--- src/rtl/tidc_tl_pkg.sv ---
//==============================================================================
// Module      : tidc_tl_pkg
// Description : TileLink definitions shared by the L1-to-directory request
//               path. Contains the channel encodings, the data-carrying
//               opcodes, the arbiter state type and the beat-count helper.
// Revision    : 1.0 - initial release
//==============================================================================
`default_nettype none

package tidc_tl_pkg;

    // Channel encodings as they appear on out_channel
    localparam logic CH_A = 1'b0;
    localparam logic CH_C = 1'b1;

    // Data-carrying opcodes. Only these can span multiple beats.
    localparam logic [2:0] A_PUTFULL      = 3'd0;
    localparam logic [2:0] A_PUTPARTIAL   = 3'd1;
    localparam logic [2:0] C_PROBEACKDATA = 3'd5;
    localparam logic [2:0] C_RELEASEDATA  = 3'd7;

    typedef enum logic [0:0] {
        ARB_IDLE   = 1'b0,
        ARB_LOCKED = 1'b1
    } arb_state_e;

    // Number of beats a message occupies. Non-data messages and data
    // messages no larger than one beat take a single beat.
    function automatic logic [31:0] beat_count(
        input logic [2:0]  opcode,
        input logic        channel,
        input int unsigned size,
        input int unsigned beat_bytes_log2
    );
        logic is_data;
        if (channel == CH_A) begin
            is_data = (opcode == A_PUTFULL) || (opcode == A_PUTPARTIAL);
        end else begin
            is_data = (opcode == C_PROBEACKDATA) || (opcode == C_RELEASEDATA);
        end
        if (!is_data || (size <= beat_bytes_log2)) begin
            return 32'd1;
        end
        return 32'd1 << (size - beat_bytes_log2);
    endfunction

endpackage

`default_nettype wire

--- src/rtl/tl_rr_pick.sv ---
//==============================================================================
// Module      : tl_rr_pick
// Description : N-way round-robin selector. Picks the first asserted request
//               searching upward from i_ptr+1 (modulo N).
// Ports       : i_req   - request vector
//               i_ptr   - index of the most recently served requester
//               o_grant - one-hot grant (all zero when nothing requests)
//               o_idx   - binary index of the granted requester
//               o_any   - at least one request is asserted
// Revision    : 1.0 - initial release
//==============================================================================
`default_nettype none

module tl_rr_pick #(
    parameter int N     = 2,
    parameter int IDX_W = 1
) (
    input  logic [N-1:0]     i_req,
    input  logic [IDX_W-1:0] i_ptr,
    output logic [N-1:0]     o_grant,
    output logic [IDX_W-1:0] o_idx,
    output logic             o_any
);

    logic [IDX_W-1:0] w_cand;

    // Offsets 1..N cover every requester once, ending on i_ptr itself so a
    // lone requester is always found regardless of the pointer.
    always_comb begin
        o_idx  = '0;
        o_any  = 1'b0;
        w_cand = '0;
        for (int k = 1; k <= N; k++) begin
            w_cand = IDX_W'((32'(i_ptr) + 32'(k)) % 32'(N));
            if (!o_any && i_req[w_cand]) begin
                o_any = 1'b1;
                o_idx = w_cand;
            end
        end
    end

    assign o_grant = o_any ? (N'(1) << o_idx) : '0;

endmodule

`default_nettype wire

--- src/rtl/tl_burst_arbiter.sv ---
//==============================================================================
// Module      : tl_burst_arbiter
// Description : Shares one directory/L2 request port between the Channel A
//               and Channel C streams of NUM_MASTERS L1 masters. C has
//               priority over A, masters within a channel are served
//               round-robin, and multi-beat data messages hold the grant
//               until their last beat transfers.
// Ports       : a_* / c_*   - per-master packed Channel A / Channel C inputs
//                             and per-master ready outputs
//               out_*       - granted beat towards the directory input stage
//               busy        - a multi-beat message is in progress
// Options     : TL_ARB_ANTISTARVE_EN - after STARVE_LIMIT consecutive C
//               messages completed while A is pending, the next idle
//               decision goes to A.
// Revision    : 1.0 - initial release
//==============================================================================
`default_nettype none

module tl_burst_arbiter
    import tidc_tl_pkg::*;
#(
    parameter int NUM_MASTERS  = 2,
    parameter int PAYLOAD_W    = 96,
    parameter int BEAT_BYTES   = 8,
    parameter int SIZE_W       = 4,
    parameter int STARVE_LIMIT = 4
) (
    input  logic                              clk,
    input  logic                              rst_n,
    input  logic [NUM_MASTERS-1:0]            a_valid_i,
    output logic [NUM_MASTERS-1:0]            a_ready_o,
    input  logic [3*NUM_MASTERS-1:0]          a_opcode_i,
    input  logic [SIZE_W*NUM_MASTERS-1:0]     a_size_i,
    input  logic [PAYLOAD_W*NUM_MASTERS-1:0]  a_payload_i,
    input  logic [NUM_MASTERS-1:0]            c_valid_i,
    output logic [NUM_MASTERS-1:0]            c_ready_o,
    input  logic [3*NUM_MASTERS-1:0]          c_opcode_i,
    input  logic [SIZE_W*NUM_MASTERS-1:0]     c_size_i,
    input  logic [PAYLOAD_W*NUM_MASTERS-1:0]  c_payload_i,
    output logic                              out_valid,
    input  logic                              out_ready,
    output logic                              out_channel,
    output logic [$clog2(NUM_MASTERS)-1:0]    out_master_id,
    output logic [2:0]                        out_opcode,
    output logic [SIZE_W-1:0]                 out_size,
    output logic [PAYLOAD_W-1:0]              out_payload,
    output logic                              out_first,
    output logic                              out_last,
    output logic                              busy
);

    localparam int IDX_W  = $clog2(NUM_MASTERS);
    localparam int BB_LOG = $clog2(BEAT_BYTES);
    // Largest message is 2^(2^SIZE_W-1) bytes; the counter holds that
    // many beats.
    localparam int CNT_W  = (1 << SIZE_W) - BB_LOG;
    localparam int STV_W  = $clog2(STARVE_LIMIT + 1);

    arb_state_e             r_state;
    logic                   r_lock_ch;
    logic [IDX_W-1:0]       r_lock_mst;
    logic [CNT_W-1:0]       r_remaining;
    logic [IDX_W-1:0]       r_ptr_a;
    logic [IDX_W-1:0]       r_ptr_c;

    logic [2:0]             w_a_op  [NUM_MASTERS];
    logic [2:0]             w_c_op  [NUM_MASTERS];
    logic [SIZE_W-1:0]      w_a_sz  [NUM_MASTERS];
    logic [SIZE_W-1:0]      w_c_sz  [NUM_MASTERS];
    logic [PAYLOAD_W-1:0]   w_a_pl  [NUM_MASTERS];
    logic [PAYLOAD_W-1:0]   w_c_pl  [NUM_MASTERS];

    logic [NUM_MASTERS-1:0] w_a_onehot;
    logic [NUM_MASTERS-1:0] w_c_onehot;
    logic [IDX_W-1:0]       w_a_idx;
    logic [IDX_W-1:0]       w_c_idx;
    logic                   w_a_any;
    logic                   w_c_any;

    logic                   w_ch;
    logic [IDX_W-1:0]       w_mst;
    logic [NUM_MASTERS-1:0] w_onehot;
    logic                   w_valid;
    logic [CNT_W-1:0]       w_beats;
    logic                   w_accept;
    logic [STV_W-1:0]       w_starve_cnt;
    logic                   w_force_a;

    for (genvar g = 0; g < NUM_MASTERS; g++) begin : g_unpack
        assign w_a_op[g] = a_opcode_i[g*3 +: 3];
        assign w_c_op[g] = c_opcode_i[g*3 +: 3];
        assign w_a_sz[g] = a_size_i[g*SIZE_W +: SIZE_W];
        assign w_c_sz[g] = c_size_i[g*SIZE_W +: SIZE_W];
        assign w_a_pl[g] = a_payload_i[g*PAYLOAD_W +: PAYLOAD_W];
        assign w_c_pl[g] = c_payload_i[g*PAYLOAD_W +: PAYLOAD_W];
    end

    tl_rr_pick #(.N(NUM_MASTERS), .IDX_W(IDX_W)) u_pick_a (
        .i_req   (a_valid_i),
        .i_ptr   (r_ptr_a),
        .o_grant (w_a_onehot),
        .o_idx   (w_a_idx),
        .o_any   (w_a_any)
    );

    tl_rr_pick #(.N(NUM_MASTERS), .IDX_W(IDX_W)) u_pick_c (
        .i_req   (c_valid_i),
        .i_ptr   (r_ptr_c),
        .o_grant (w_c_onehot),
        .o_idx   (w_c_idx),
        .o_any   (w_c_any)
    );

    // Grant selection: the lock wins outright; otherwise C beats A unless
    // the anti-starvation counter has tripped.
    always_comb begin
        w_ch     = CH_A;
        w_mst    = '0;
        w_onehot = '0;
        w_valid  = 1'b0;
        if (r_state == ARB_LOCKED) begin
            w_ch     = r_lock_ch;
            w_mst    = r_lock_mst;
            w_onehot = NUM_MASTERS'(1) << r_lock_mst;
            w_valid  = (r_lock_ch == CH_C) ? c_valid_i[r_lock_mst] : a_valid_i[r_lock_mst];
        end else if (w_c_any && !w_force_a) begin
            w_ch     = CH_C;
            w_mst    = w_c_idx;
            w_onehot = w_c_onehot;
            w_valid  = 1'b1;
        end else begin
            w_ch     = CH_A;
            w_mst    = w_a_idx;
            w_onehot = w_a_onehot;
            w_valid  = w_a_any;
        end
    end

    assign out_channel   = w_ch;
    assign out_master_id = w_mst;
    assign out_opcode    = (w_ch == CH_C) ? w_c_op[w_mst] : w_a_op[w_mst];
    assign out_size      = (w_ch == CH_C) ? w_c_sz[w_mst] : w_a_sz[w_mst];
    assign out_payload   = (w_ch == CH_C) ? w_c_pl[w_mst] : w_a_pl[w_mst];

    // Only meaningful in IDLE, where the current beat is a first beat.
    assign w_beats   = CNT_W'(beat_count(out_opcode, w_ch, 32'(out_size), 32'(BB_LOG)));

    assign out_first = (r_state == ARB_IDLE);
    assign out_last  = (r_state == ARB_IDLE) ? (w_beats == CNT_W'(1))
                                             : (r_remaining == CNT_W'(1));
    assign busy      = (r_state == ARB_LOCKED);

    // rst_n gates the handshake directly so nothing transfers while held.
    assign out_valid = rst_n & w_valid;
    assign w_accept  = out_valid & out_ready;
    assign a_ready_o = (rst_n && out_ready && (w_ch == CH_A)) ? w_onehot : '0;
    assign c_ready_o = (rst_n && out_ready && (w_ch == CH_C)) ? w_onehot : '0;

`ifdef TL_ARB_ANTISTARVE_EN
    logic [STV_W-1:0] r_starve_cnt;

    always_ff @(posedge clk or negedge rst_n) begin
        if (!rst_n) begin
            r_starve_cnt <= '0;
        end else if (!w_a_any) begin
            r_starve_cnt <= '0;
        end else if (w_accept && out_last) begin
            if (w_ch == CH_A) begin
                r_starve_cnt <= '0;
            end else if (r_starve_cnt != STV_W'(STARVE_LIMIT)) begin
                r_starve_cnt <= r_starve_cnt + STV_W'(1);
            end
        end
    end

    assign w_starve_cnt = r_starve_cnt;
`else
    assign w_starve_cnt = '0;
`endif

    assign w_force_a = w_a_any && (w_starve_cnt >= STV_W'(STARVE_LIMIT));

    always_ff @(posedge clk or negedge rst_n) begin
        if (!rst_n) begin
            r_state     <= ARB_IDLE;
            r_lock_ch   <= CH_A;
            r_lock_mst  <= '0;
            r_remaining <= '0;
            r_ptr_a     <= IDX_W'(NUM_MASTERS - 1);
            r_ptr_c     <= IDX_W'(NUM_MASTERS - 1);
        end else if (w_accept) begin
            case (r_state)
                ARB_IDLE: begin
                    if (w_beats != CNT_W'(1)) begin
                        r_state     <= ARB_LOCKED;
                        r_lock_ch   <= w_ch;
                        r_lock_mst  <= w_mst;
                        r_remaining <= w_beats - CNT_W'(1);
                    end
                end
                ARB_LOCKED: begin
                    r_remaining <= r_remaining - CNT_W'(1);
                    if (r_remaining == CNT_W'(1)) begin
                        r_state <= ARB_IDLE;
                    end
                end
            endcase
            // Pointer advances only once the whole message has gone.
            if (out_last) begin
                if (w_ch == CH_C) begin
                    r_ptr_c <= w_mst;
                end else begin
                    r_ptr_a <= w_mst;
                end
            end
        end
    end

endmodule

`default_nettype wire

--- config.mk ---
export PLATFORM = ihp-sg13g2
export DESIGN_NAME = tl_burst_arbiter
export DESIGN_NICKNAME = d
export VERILOG_FILES = /design/src/rtl/tidc_tl_pkg.sv /design/src/rtl/tl_rr_pick.sv /design/src/rtl/tl_burst_arbiter.sv
export SDC_FILE = /design/constraint.sdc
export NUM_CORES = 1
export LEC_CHECK = 0
export BUFFER_PORTS_ARGS = -buffer_cell sg13g2_buf_1
export CAP_MARGIN = 15
export CORE_MARGIN = 20
export CORE_UTILIZATION = 38
export DETAILED_ROUTE_END_ITERATION = 12
export GPL_TIMING_DRIVEN = 0
export PLACE_DENSITY = 0.95
export SYNTH_ARGS = -nofsm -noshare
export SYNTH_HDL_FRONTEND = slang
export SYNTH_SLANG_ARGS = --single-unit
--- constraint.sdc ---
create_clock -name clk -period 3.9 [get_ports clk]
set_input_delay 1.17 -clock clk [delete_from_list [all_inputs] [get_ports clk]]
set_output_delay 1.17 -clock clk [all_outputs]
set_load 0.01 [all_outputs]
==> results.json, run 1 <==
{
  "status": "finished, final reports clean",
  "drcViolationCount": 0,
  "vdd_ir_drop_max_mv": 0.571,
  "grt_max_degree": 9,
  "wl_metal4_um": 4260,
  "min_path_type": "reg -> reg",
  "r2r-end": "r_remaining[3]$_DFFE_PN0P_",
  "port_buffers": 531,
  "p_per_area_nw_per_um2": 55.1,
  "path_clk_slew_ps": 20,
  "reg2reg_slack_ps": 2050,
  "layout_commonest_cell": "buf_1",
  "yosys_warnings": 1,
  "coreArea_sq_um": 18900,
  "area_growth_pct": 67.5,
  "setup_violations": 0,
  "synth_area_leaders": "mux4_1, dfrbpq_1, o21ai_1",
  "synth_nets": 780,
  "final_cell_mix": "buf_1, mux4_1, buf_8",
  "required_ps": 2730,
  "routabilityCongestion": 0.772,
  "metal2_length_um": 20800,
  "first_global_vias": 6236,
  "gr-total-overflow": 0,
  "fin_nets": 1358,
  "wl_metal3_um": 18200,
  "skew_ps": 5.96,
  "hold_path_startpoint": "r_remaining[11]$_DFFE_PN0P_",
  "fin_util_pct": 65.1,
  "initial_core_util_pct": 38.8,
  "syn_area_sq_um": 7330,
  "clock_path_buffers": 2,
  "synth_top_area_share_pct": 54.0,
  "track_usage_pct": 17.4,
  "tightest_slew_ps": 328,
  "path_max_fanout": 8,
  "cts_max_level": 2,
  "yosysTopAreaCell": "mux4_1",
  "crit_path_end_kind": "primary output",
  "synth_area_per_cell_sq_um": 20.3,
  "vias": 6256,
  "clkSinkCount": 18,
  "whs_endpoint": "r_remaining[11]$_DFFE_PN0P_",
  "grt_pass1_wl_um": 58000,
  "diodes": 0,
  "max_clock_freq_mhz": 261,
  "dpl.hpwl_um": 39300,
  "tritoncts": "built",
  "drv_fanout": 0,
  "min_path_cells": 1,
  "min_period_ps": 3830,
  "tns_ps": 0,
  "ys_ff_latch": 18,
  "place_inst": 926,
  "synth_cell_types": 34,
  "io_pins": 532,
  "drtIter0Drc": 639,
  "drv_slew": 0,
  "dr.pass1.iters": 5,
  "drive_gt1_share_pct": 8.95,
  "r2r_cells": 14,
  "crit_type": "in -> out",
  "drt-total-wl_um": 43500,
  "worstSkewPairLatency_ps": 150,
  "maxCapViolCount": 0,
  "die_area_sq_um": 32000,
  "wire_per_inst_um": 46.4,
  "n_tap_cell": 0,
  "relSlewSlack_pct": 86.9,
  "antenna_found_initial": 0,
  "clk_root_buffer_cell": "buf_8",
  "min_period_over_period_pct": 98.2,
  "arrival_ps": 2660,
  "worstReg2RegStart": "busy$_DFFE_PN0P_",
  "die_y_um": 179,
  "syn-instance-count": 361,
  "die_x_um": 179,
  "avgViaCountPerCell": 6.66,
  "row_count": 36,
  "critPathLaunchType": "primary input",
  "antenna_left": 0,
  "ctsHoldBuffers": 0,
  "hold_viol_final": 0,
  "fin_cells": 939,
  "ys_seq_area_share_pct": 12.0,
  "p_leak_nw": 527,
  "numCtsBuffers": 5
}
[sequential cells by signal, summed over array words and instances (netlist names)]
register,flops
r_lock_ch,1
busy,1
r_remaining,13
r_lock_mst,1
r_ptr_a,1
r_ptr_c,1
[synthesized netlist by cell type]
| library cell | number |
|---|---|
| mux4_1 | 104 |
| o21ai_1 | 28 |
| nand2_1 | 21 |
| nor3_1 | 20 |
| dfrbpq_1 | 18 |
| a21oi_1 | 17 |
| buf_1 | 16 |
| a21o_1 | 14 |
| buf_4 | 13 |
| mux2_1 | 12 |
| nand2b_1 | 12 |
| nor2_1 | 12 |
| and2_1 | 11 |
| or2_1 | 9 |
| buf_8 | 7 |
| nor4_1 | 7 |
| inv_1 | 6 |
| nor2b_1 | 5 |
| a22oi_1 | 4 |
| buf_2 | 4 |
| nand3_1 | 4 |
| or3_1 | 3 |
| and3_1 | 2 |
| inv_8 | 2 |
| a21o_2 | 1 |
| a221oi_1 | 1 |
| and3_2 | 1 |
| and4_1 | 1 |
| nand2_2 | 1 |
| nand3b_1 | 1 |
| nand4_1 | 1 |
| nor2_2 | 1 |
| nor3_2 | 1 |
| or4_1 | 1 |
[worst max path at each step]
stage / from / end / slack [ps] / cells after the start
floorplan: c_valid_i[0] / out_payload[20] / 440 / 9
global placement: c_valid_i[1] / out_payload[31] / -60 / 10
detailed placement: c_valid_i[1] / out_payload[89] / -1200 / 15
CTS: c_valid_i[0] / out_payload[16] / 2 / 13
global route: c_valid_i[0] / out_payload[16] / -1 / 15
finish: c_valid_i[0] / out_payload[64] / 70 / 15
[cell type report]
class / instances / area [sq um]
buffer: 39 / 577
clock buffer: 5 / 118
clock inverter: 2 / 10.9
fill: 876 / 6600
inverter: 8 / 68.9
multi-input combinational: 295 / 5880
sequential: 18 / 882
timing repair buffer: 572 / 4750
[routing by layer]
| layer | track usage (%) | up-vias | part of all wire [%] |
|---|---|---|---|
| Metal1 | - | 2784 | - |
| Metal5 | 0.324 | - | 0.55 |
| Metal3 | 26.0 | 465 | 42 |
| Metal2 | 42.0 | 2991 | 48 |
| Metal4 | 3.42 | 16 | 9.8 |
[metrics by stage]
step / setup slack, ps / power, W / cell area [sq um] / hold slack, ps
finish: 70.8 / 0.000677 / 12300 / 321
global route: -1.39 / 0.000703 / 12300 / 331
CTS: 2.08 / 0.000667 / 12100 / 313
detailed placement: -1200 / 0.000512 / 11400 / 301
global placement: -58.0 / 0.000496 / 11200 / 295
floorplan: 445 / 0.000349 / 7330 / 280
[cell families after synthesis]
| kind of cell | share of synthesized area, % |
|---|---|
| muxes | 57.0 |
| buffers and inverters | 7.84 |
| DFF | 12.0 |
| and+or+nand+nor | 14.1 |
| AOI/OAI and AO/OA | 8.98 |
[report_power, final]
part / switching (W) / total [W] / internal [W]
logic: 0.000124 / 0.000276 / 0.000153
clock network: 0.0000586 / 0.000155 / 0.0000960
registers: 0.00000419 / 0.000246 / 0.000242
total: 0.000186 / 0.000677 / 0.000490
[what timing repair did]
action / 4_1_cts / 5_1_grt
pin swaps: 3 / 2
setup buffers: 5 / 2
endpoints found under the setup margin: 103 / 80
resized for setup: 101 / 12
[critical path, stage by stage]
cell    delay [ps]
buf_2           80
nor3_2         130
buf_2          110
or2_1           90
buf_8           80
buf_8           70
buf_8           80
buf_8           80
buf_8           80
buf_8           80
buf_8           90
buf_2          100
buf_4          140
mux4_1         140
buf_1          110
No activity file was read; power rests on OpenSTA's default activity.
==> run 2, diff against run 1 <==
- ABC_AREA: default -> 1
- CORE_UTILIZATION: 38 -> 39
==> run 2 against run 1 <==
- final cell count increased by 52%
- core utilization up 2.3 points
- global-route usage is 1.7 points higher
- register-to-register slack worse by 640 ps
- combinational power increased to 13 times the previous value
- non-clock buffer count up 70
- hold slack lost 17 ps
- largest cell class unchanged
- area after synthesis rose by 4.9%
- via count up 45%
- sequential power increased by 50%
- count of clock-buffer cells in the layout is the same
==> results.json, run 2 <==
{
  "status": "finished, final reports clean",
  "relSlewSlack_pct": 90.4,
  "wire_per_inst_um": 34.0,
  "r2r-end": "r_remaining[11]$_DFFE_PN0P_",
  "initial_core_util_pct": 40.3,
  "ys.flop_type": "dfrbpq_1",
  "synth_area_leaders": "a21oi_1, nand2_1, a22oi_1",
  "die_y_um": 180,
  "drv_slew": 0,
  "synth_nets": 1235,
  "worstSkewPairLatency_ps": 140,
  "max_clock_freq_mhz": 262,
  "wl_metal4_um": 7280,
  "io_pins": 532,
  "tritoncts": "built",
  "p_leak_nw": 469,
  "tns_ps": 0,
  "multi_input_area_sq_um": 5980,
  "fin_nets": 1850,
  "power.total_w": 0.00418,
  "p_per_area_nw_per_um2": 325,
  "fin_util_pct": 67.4,
  "row_count": 36,
  "die_area_sq_um": 32600,
  "ys_seq_area_share_pct": 11.5,
  "synthTopCellsByCount": "nand2_1, a21oi_1, a22oi_1",
  "regMostFlops": "r_remaining",
  "antenna_found_initial": 0,
  "ys_ff_latch": 18,
  "area_growth_pct": 67.0,
  "syn-instance-count": 816,
  "tightest_slew_ps": 240,
  "avgViaCountPerCell": 6.35,
  "fin_cells": 1431,
  "yosysTopAreaCell": "a21oi_1",
  "largest_reg_flops": 13,
  "hold_path_startpoint": "r_ptr_a$_DFFE_PN1P_",
  "yosysMostFrequentCell": "nand2_1",
  "drv_fanout": 0,
  "clk_root_buffer_cell": "buf_8",
  "min_period_ps": 3820,
  "arrival_ps": 2650,
  "dpl.hpwl_um": 43200,
  "first_global_vias": 8390,
  "drtIter0Drc": 1029,
  "maxCapViolCount": 0,
  "required_ps": 2730,
  "crit_path_end_kind": "primary output",
  "routabilityCongestion": 0.764,
  "r2r_cells": 20,
  "n_tap_cell": 0,
  "hold_viol_final": 0,
  "register_area_sq_um": 882,
  "track_usage_pct": 19.1,
  "path_max_fanout": 8,
  "clock_path_buffers": 2,
  "path_clk_slew_ps": 30,
  "crit_type": "in -> out",
  "gr-total-overflow": 0,
  "worstReg2RegStart": "busy$_DFFE_PN0P_",
  "numCtsBuffers": 5,
  "min_path_type": "reg -> reg",
  "critPathLaunchType": "primary input",
  "min_path_cells": 2,
  "clkSinkCount": 18,
  "fillers": 1026,
  "layout_commonest_cell": "buf_1",
  "die_x_um": 180,
  "port_buffers": 531,
  "timing.hold.ws_ps": 304,
  "synth_area_per_cell_sq_um": 9.43,
  "vias": 9086,
  "vdd_ir_drop_max_mv": 11.1,
  "final_cell_mix": "buf_1, nand2_1, a21oi_1",
  "drcViolationCount": 0,
  "drt-total-wl_um": 48700,
  "wl_metal3_um": 22100,
  "whs_endpoint": "r_ptr_a$_DFFE_PN1P_",
  "cts_max_level": 2,
  "reg2reg_slack_ps": 1410,
  "antenna_left": 0,
  "place_inst": 1423,
  "skew_ps": 1.36,
  "drive_gt1_share_pct": 10.5,
  "yosys_warnings": 1,
  "metal2_length_um": 18700,
  "min_period_over_period_pct": 98.0,
  "diodes": 0,
  "rsz0062_at_grt": "yes",
  "grt_max_degree": 9,
  "grt_pass1_wl_um": 68100,
  "synth_top_area_share_pct": 25.5,
  "synth_cell_types": 30,
  "dr.pass1.iters": 5,
  "coreArea_sq_um": 19100,
  "setup_violations": 0,
  "syn_area_sq_um": 7690
}
-- run 2: cell types whose count changed after synthesis, sizes merged, moves of 15 or more --
cell / change
nand2: +226
nand3: +28
a22oi: +99
inv: +38
buf: +33
o21ai: -20
a21o: -15
a21oi: +200
mux4: -104
-- run 2: logic make-up (layout without fill, tap and decap cells) --
logic type	Yosys count	after routing	synth area share [%]
compound gates	329	329	41.3
simple gates	348	348	35.9
buf+inv	119	734	11.0
xor+xnor	2	2	0.377
flops	18	18	11.5
-- run 2: area by class of cell --
cell class / count / area share, %
Clock inverter: 2 / 0.0847
Sequential cell: 18 / 6.86
Timing Repair Buffer: 608 / 38.2
Buffer: 73 / 5.28
Multi-Input combinational cell: 679 / 46.6
Clock buffer: 5 / 0.918
Inverter: 46 / 2.10
-- run 2: routing by layer --
metal	part of all wire [%]	vias to the layer above	GRT usage (%)
Metal2	38	4030	43.0
Metal5	1.3	-	0.532
Metal4	15	44	5.13
Metal1	-	4102	-
Metal3	45	910	29.9
-- run 2: worst max-delay path, cell delays in order --
cell and delay, ps:
buf_2 70, nor2_2 70, nand3_1 120, nand2_2 70, nand2_2 70, buf_8 80, buf_4 90, buf_8 80
buf_8 80, inv_8 40, buf_8 70, buf_8 80, buf_1 120, buf_8 110, a21oi_1 70, a22oi_1 90
buf_1 130
-- run 2: power breakdown --
group	switching (W)	internal, W	total (W)
Clock	0.0000533	0.0000959	0.000149
Sequential	0.0000356	0.000333	0.000368
Combinational	0.00221	0.00145	0.00366
-- run 2: worst max-delay path by stage --
stage,to,cells after the start,from,slack (ps)
finish,out_payload[15],17,c_valid_i[1],80
global route,out_payload[18],17,c_valid_i[1],-20
CTS,out_payload[6],15,c_valid_i[0],-6
detailed placement,out_payload[91],17,c_valid_i[0],-720
global placement,out_payload[6],13,c_valid_i[1],-160
floorplan,out_payload[90],11,c_valid_i[0],450
-- run 2: repair_timing --
| action | 4_1_cts | 5_1_grt |
|---|---|---|
| setup buffers | 1 | 0 |
| resized for setup | 102 | 78 |
| pin swaps | 4 | 5 |
| endpoints found under the setup margin | 102 | 98 |
| hold buffers | 0 | 0 |
-- run 2: through the flow --
step / instance area (sq um) / setup slack, ps
3_3_place_gp: 11500 / -162
3_5_place_dp: 12100 / -718
4_1_cts: 12500 / -5.66
5_1_grt: 12800 / -20.2
2_1_floorplan: 7690 / 448
6_report: 12800 / 78.5
==> run 3, diff against run 2 <==
==> constraint.sdc (replaced) <==
create_clock -name clk -period 3.9 [get_ports clk]
set_input_delay 0.78 -clock clk [delete_from_list [all_inputs] [get_ports clk]]
set_output_delay 0.78 -clock clk [all_outputs]
set_load 0.01 [all_outputs]
==> run 3 against run 2 <==
- clock power barely moved
- core utilization down 3.2 points
- clock skew about the same
- global-route usage is 0.21 points lower
- die area unchanged
- via count down 1.4%
- hold slack lost 1.5 ps
- non-clock buffer count fell by 1
- total power down 10%
- critical path type unchanged
==> results.json, run 3 (synthesis results as in run 2) <==
{
  "clkSinkCount": 18,
  "worstSkewPairLatency_ps": 140,
  "fin_cells": 1430,
  "min_path_cells": 2,
  "cts_setup_buffers": 0,
  "whs_endpoint": "r_ptr_a$_DFFE_PN1P_",
  "hold_viol_final": 0,
  "area_growth_pct": 59.0,
  "min_path_type": "reg -> reg",
  "clk_root_buffer_cell": "buf_8",
  "path_buf_inv": 11,
  "grt_max_degree": 9,
  "die_area_sq_um": 32600,
  "arrival_ps": 2930,
  "max_clock_freq_mhz": 270,
  "grt_use_metal4_pct": 4.87,
  "regMostFlops": "r_remaining",
  "cts_max_level": 2,
  "tns_ps": 0,
  "crit_type": "in -> out",
  "setup_violations": 0,
  "maxCapViolCount": 0,
  "coreArea_sq_um": 19100,
  "row_count": 36,
  "io_pins": 532,
  "cp.depth": 17,
  "place_area_sq_um": 12100,
  "globalRoute.busiestLayer": "Metal2",
  "path_cells": "buf_1 -> nor2_2 -> nand3_1 -> nand2_2 -> nand2_2 -> buf_8 -> buf_1 -> buf_8 -> buf_1 -> inv_2 -> buf_1 -> buf_2 -> buf_1 -> buf_1 -> a21oi_1 -> a22oi_1 -> buf_1",
  "post-place-ws_ps": 62.1,
  "rsz0062_at_grt": "no",
  "diodes": 0,
  "worstReg2RegStart": "busy$_DFFE_PN0P_",
  "gr-total-overflow": 0,
  "drive_gt1_share_pct": 2.24,
  "r2r-end": "r_remaining[11]$_DFFE_PN0P_",
  "critPathLaunchType": "primary input",
  "drv_fanout": 0,
  "dr.pass1.iters": 5,
  "place_inst": 1423,
  "vdd_ir_drop_max_mv": 10.2,
  "vias": 8962,
  "slowest_stage": "buf_1",
  "fin_util_pct": 64.1,
  "required_ps": 3120,
  "clock_path_buffers": 2,
  "track_usage_pct": 18.9,
  "path_max_fanout": 8,
  "slowest_delay_ps": 230,
  "drt-total-wl_um": 47600,
  "port_buffers": 531,
  "drtIter0Drc": 1033,
  "layout_commonest_cell": "buf_1",
  "final_cell_area_sq_um": 12200,
  "avgViaCountPerCell": 6.27,
  "largest_reg_flops": 13,
  "tritoncts": "built",
  "drv_slew": 0,
  "dpl.hpwl_um": 43200,
  "hold_path_startpoint": "r_ptr_a$_DFFE_PN1P_",
  "numCtsBuffers": 5,
  "fin_ws_ps": 190,
  "initial_core_util_pct": 40.3,
  "ctsHoldBuffers": 0,
  "min_period_ps": 3710,
  "cpLargestDelayFamily": "buffers and inverters",
  "r2r_cells": 20,
  "final_cell_mix": "buf_1, nand2_1, a21oi_1",
  "tightest_slew_ps": 239,
  "routabilityCongestion": 0.764,
  "first_global_vias": 8315,
  "grt_pass1_wl_um": 67200,
  "path_clk_slew_ps": 30,
  "use_metal2_pct": 42.6,
  "die_y_um": 180,
  "p_leak_nw": 482,
  "antenna_found_initial": 0,
  "n_tap_cell": 0,
  "status": "finished, final reports clean",
  "drcViolationCount": 0,
  "min_period_over_period_pct": 95.1,
  "p_per_area_nw_per_um2": 306,
  "crit_path_end_kind": "primary output",
  "metal3_usage_pct": 29.7,
  "antenna_left": 0,
  "fin_nets": 1849,
  "die_x_um": 180,
  "reg2reg_slack_ps": 1180,
  "wire_per_inst_um": 33.3,
  "path_common_cell": "buf_1",
  "relSlewSlack_pct": 90.5,
  "skew_ps": 1.31
}
==> run 3: cell count changes in the layout (fill, tap and decap cells not counted), moves of 18 or more <==
cell,change
buf_1,+114
buf_4,-20
buf_8,-18
buf_2,-77
==> run 3: metrics by stage <==
step	total power [W]	hold slack, ps
floorplan	0.00209	268
global placement	0.00324	278
detailed placement	0.00350	295
CTS	0.00366	303
global route	0.00402	323
finish	0.00374	302
==> run 3: how the worst max path moves through the flow <==
stage	startpoint	to	slack (ps)
floorplan	c_valid_i[0]	out_payload[90]	1230
global placement	c_valid_i[1]	out_payload[6]	620
detailed placement	c_valid_i[0]	out_payload[91]	60
CTS	c_valid_i[0]	out_payload[91]	50
global route	c_valid_i[0]	out_payload[4]	7
finish	c_valid_i[0]	out_payload[91]	190
==> run 3: power breakdown <==
part / total, W / switching, W / internal (W)
sequential: 0.000368 / 0.0000350 / 0.000333
combinational: 0.00322 / 0.00213 / 0.00109
clock: 0.000149 / 0.0000527 / 0.0000958
==> run 3: worst min-delay path: cells and delay by family (launching register included) <==
kind,cells,cell delay [ps]
DFF,1,180
and+or+nand+nor,1,40
AOI/OAI and AO/OA,1,40
==> run 3: cell type report <==
| cell class | count | area [sq um] |
|---|---|---|
| Buffer | 73 | 590 |
| Clock buffer | 5 | 118 |
| Clock inverter | 2 | 10.9 |
| Fill cell | 1104 | 6840 |
| Inverter | 46 | 256 |
| Multi-Input combinational cell | 679 | 5970 |
| Sequential cell | 18 | 882 |
| Timing Repair Buffer | 607 | 4410 |
==> run 3: per-layer routing <==
metal   wire [um]  vias up
Metal1          -     4099
Metal2      18300     3960
Metal3      21800      843
Metal4       6880       60
Metal5        671        -
==> run 3: repair_timing <==
item                                    CTS  global route
hold endpoints to repair                  0             0
gates resized for setup                   0             3
endpoints found under the setup margin    0            73
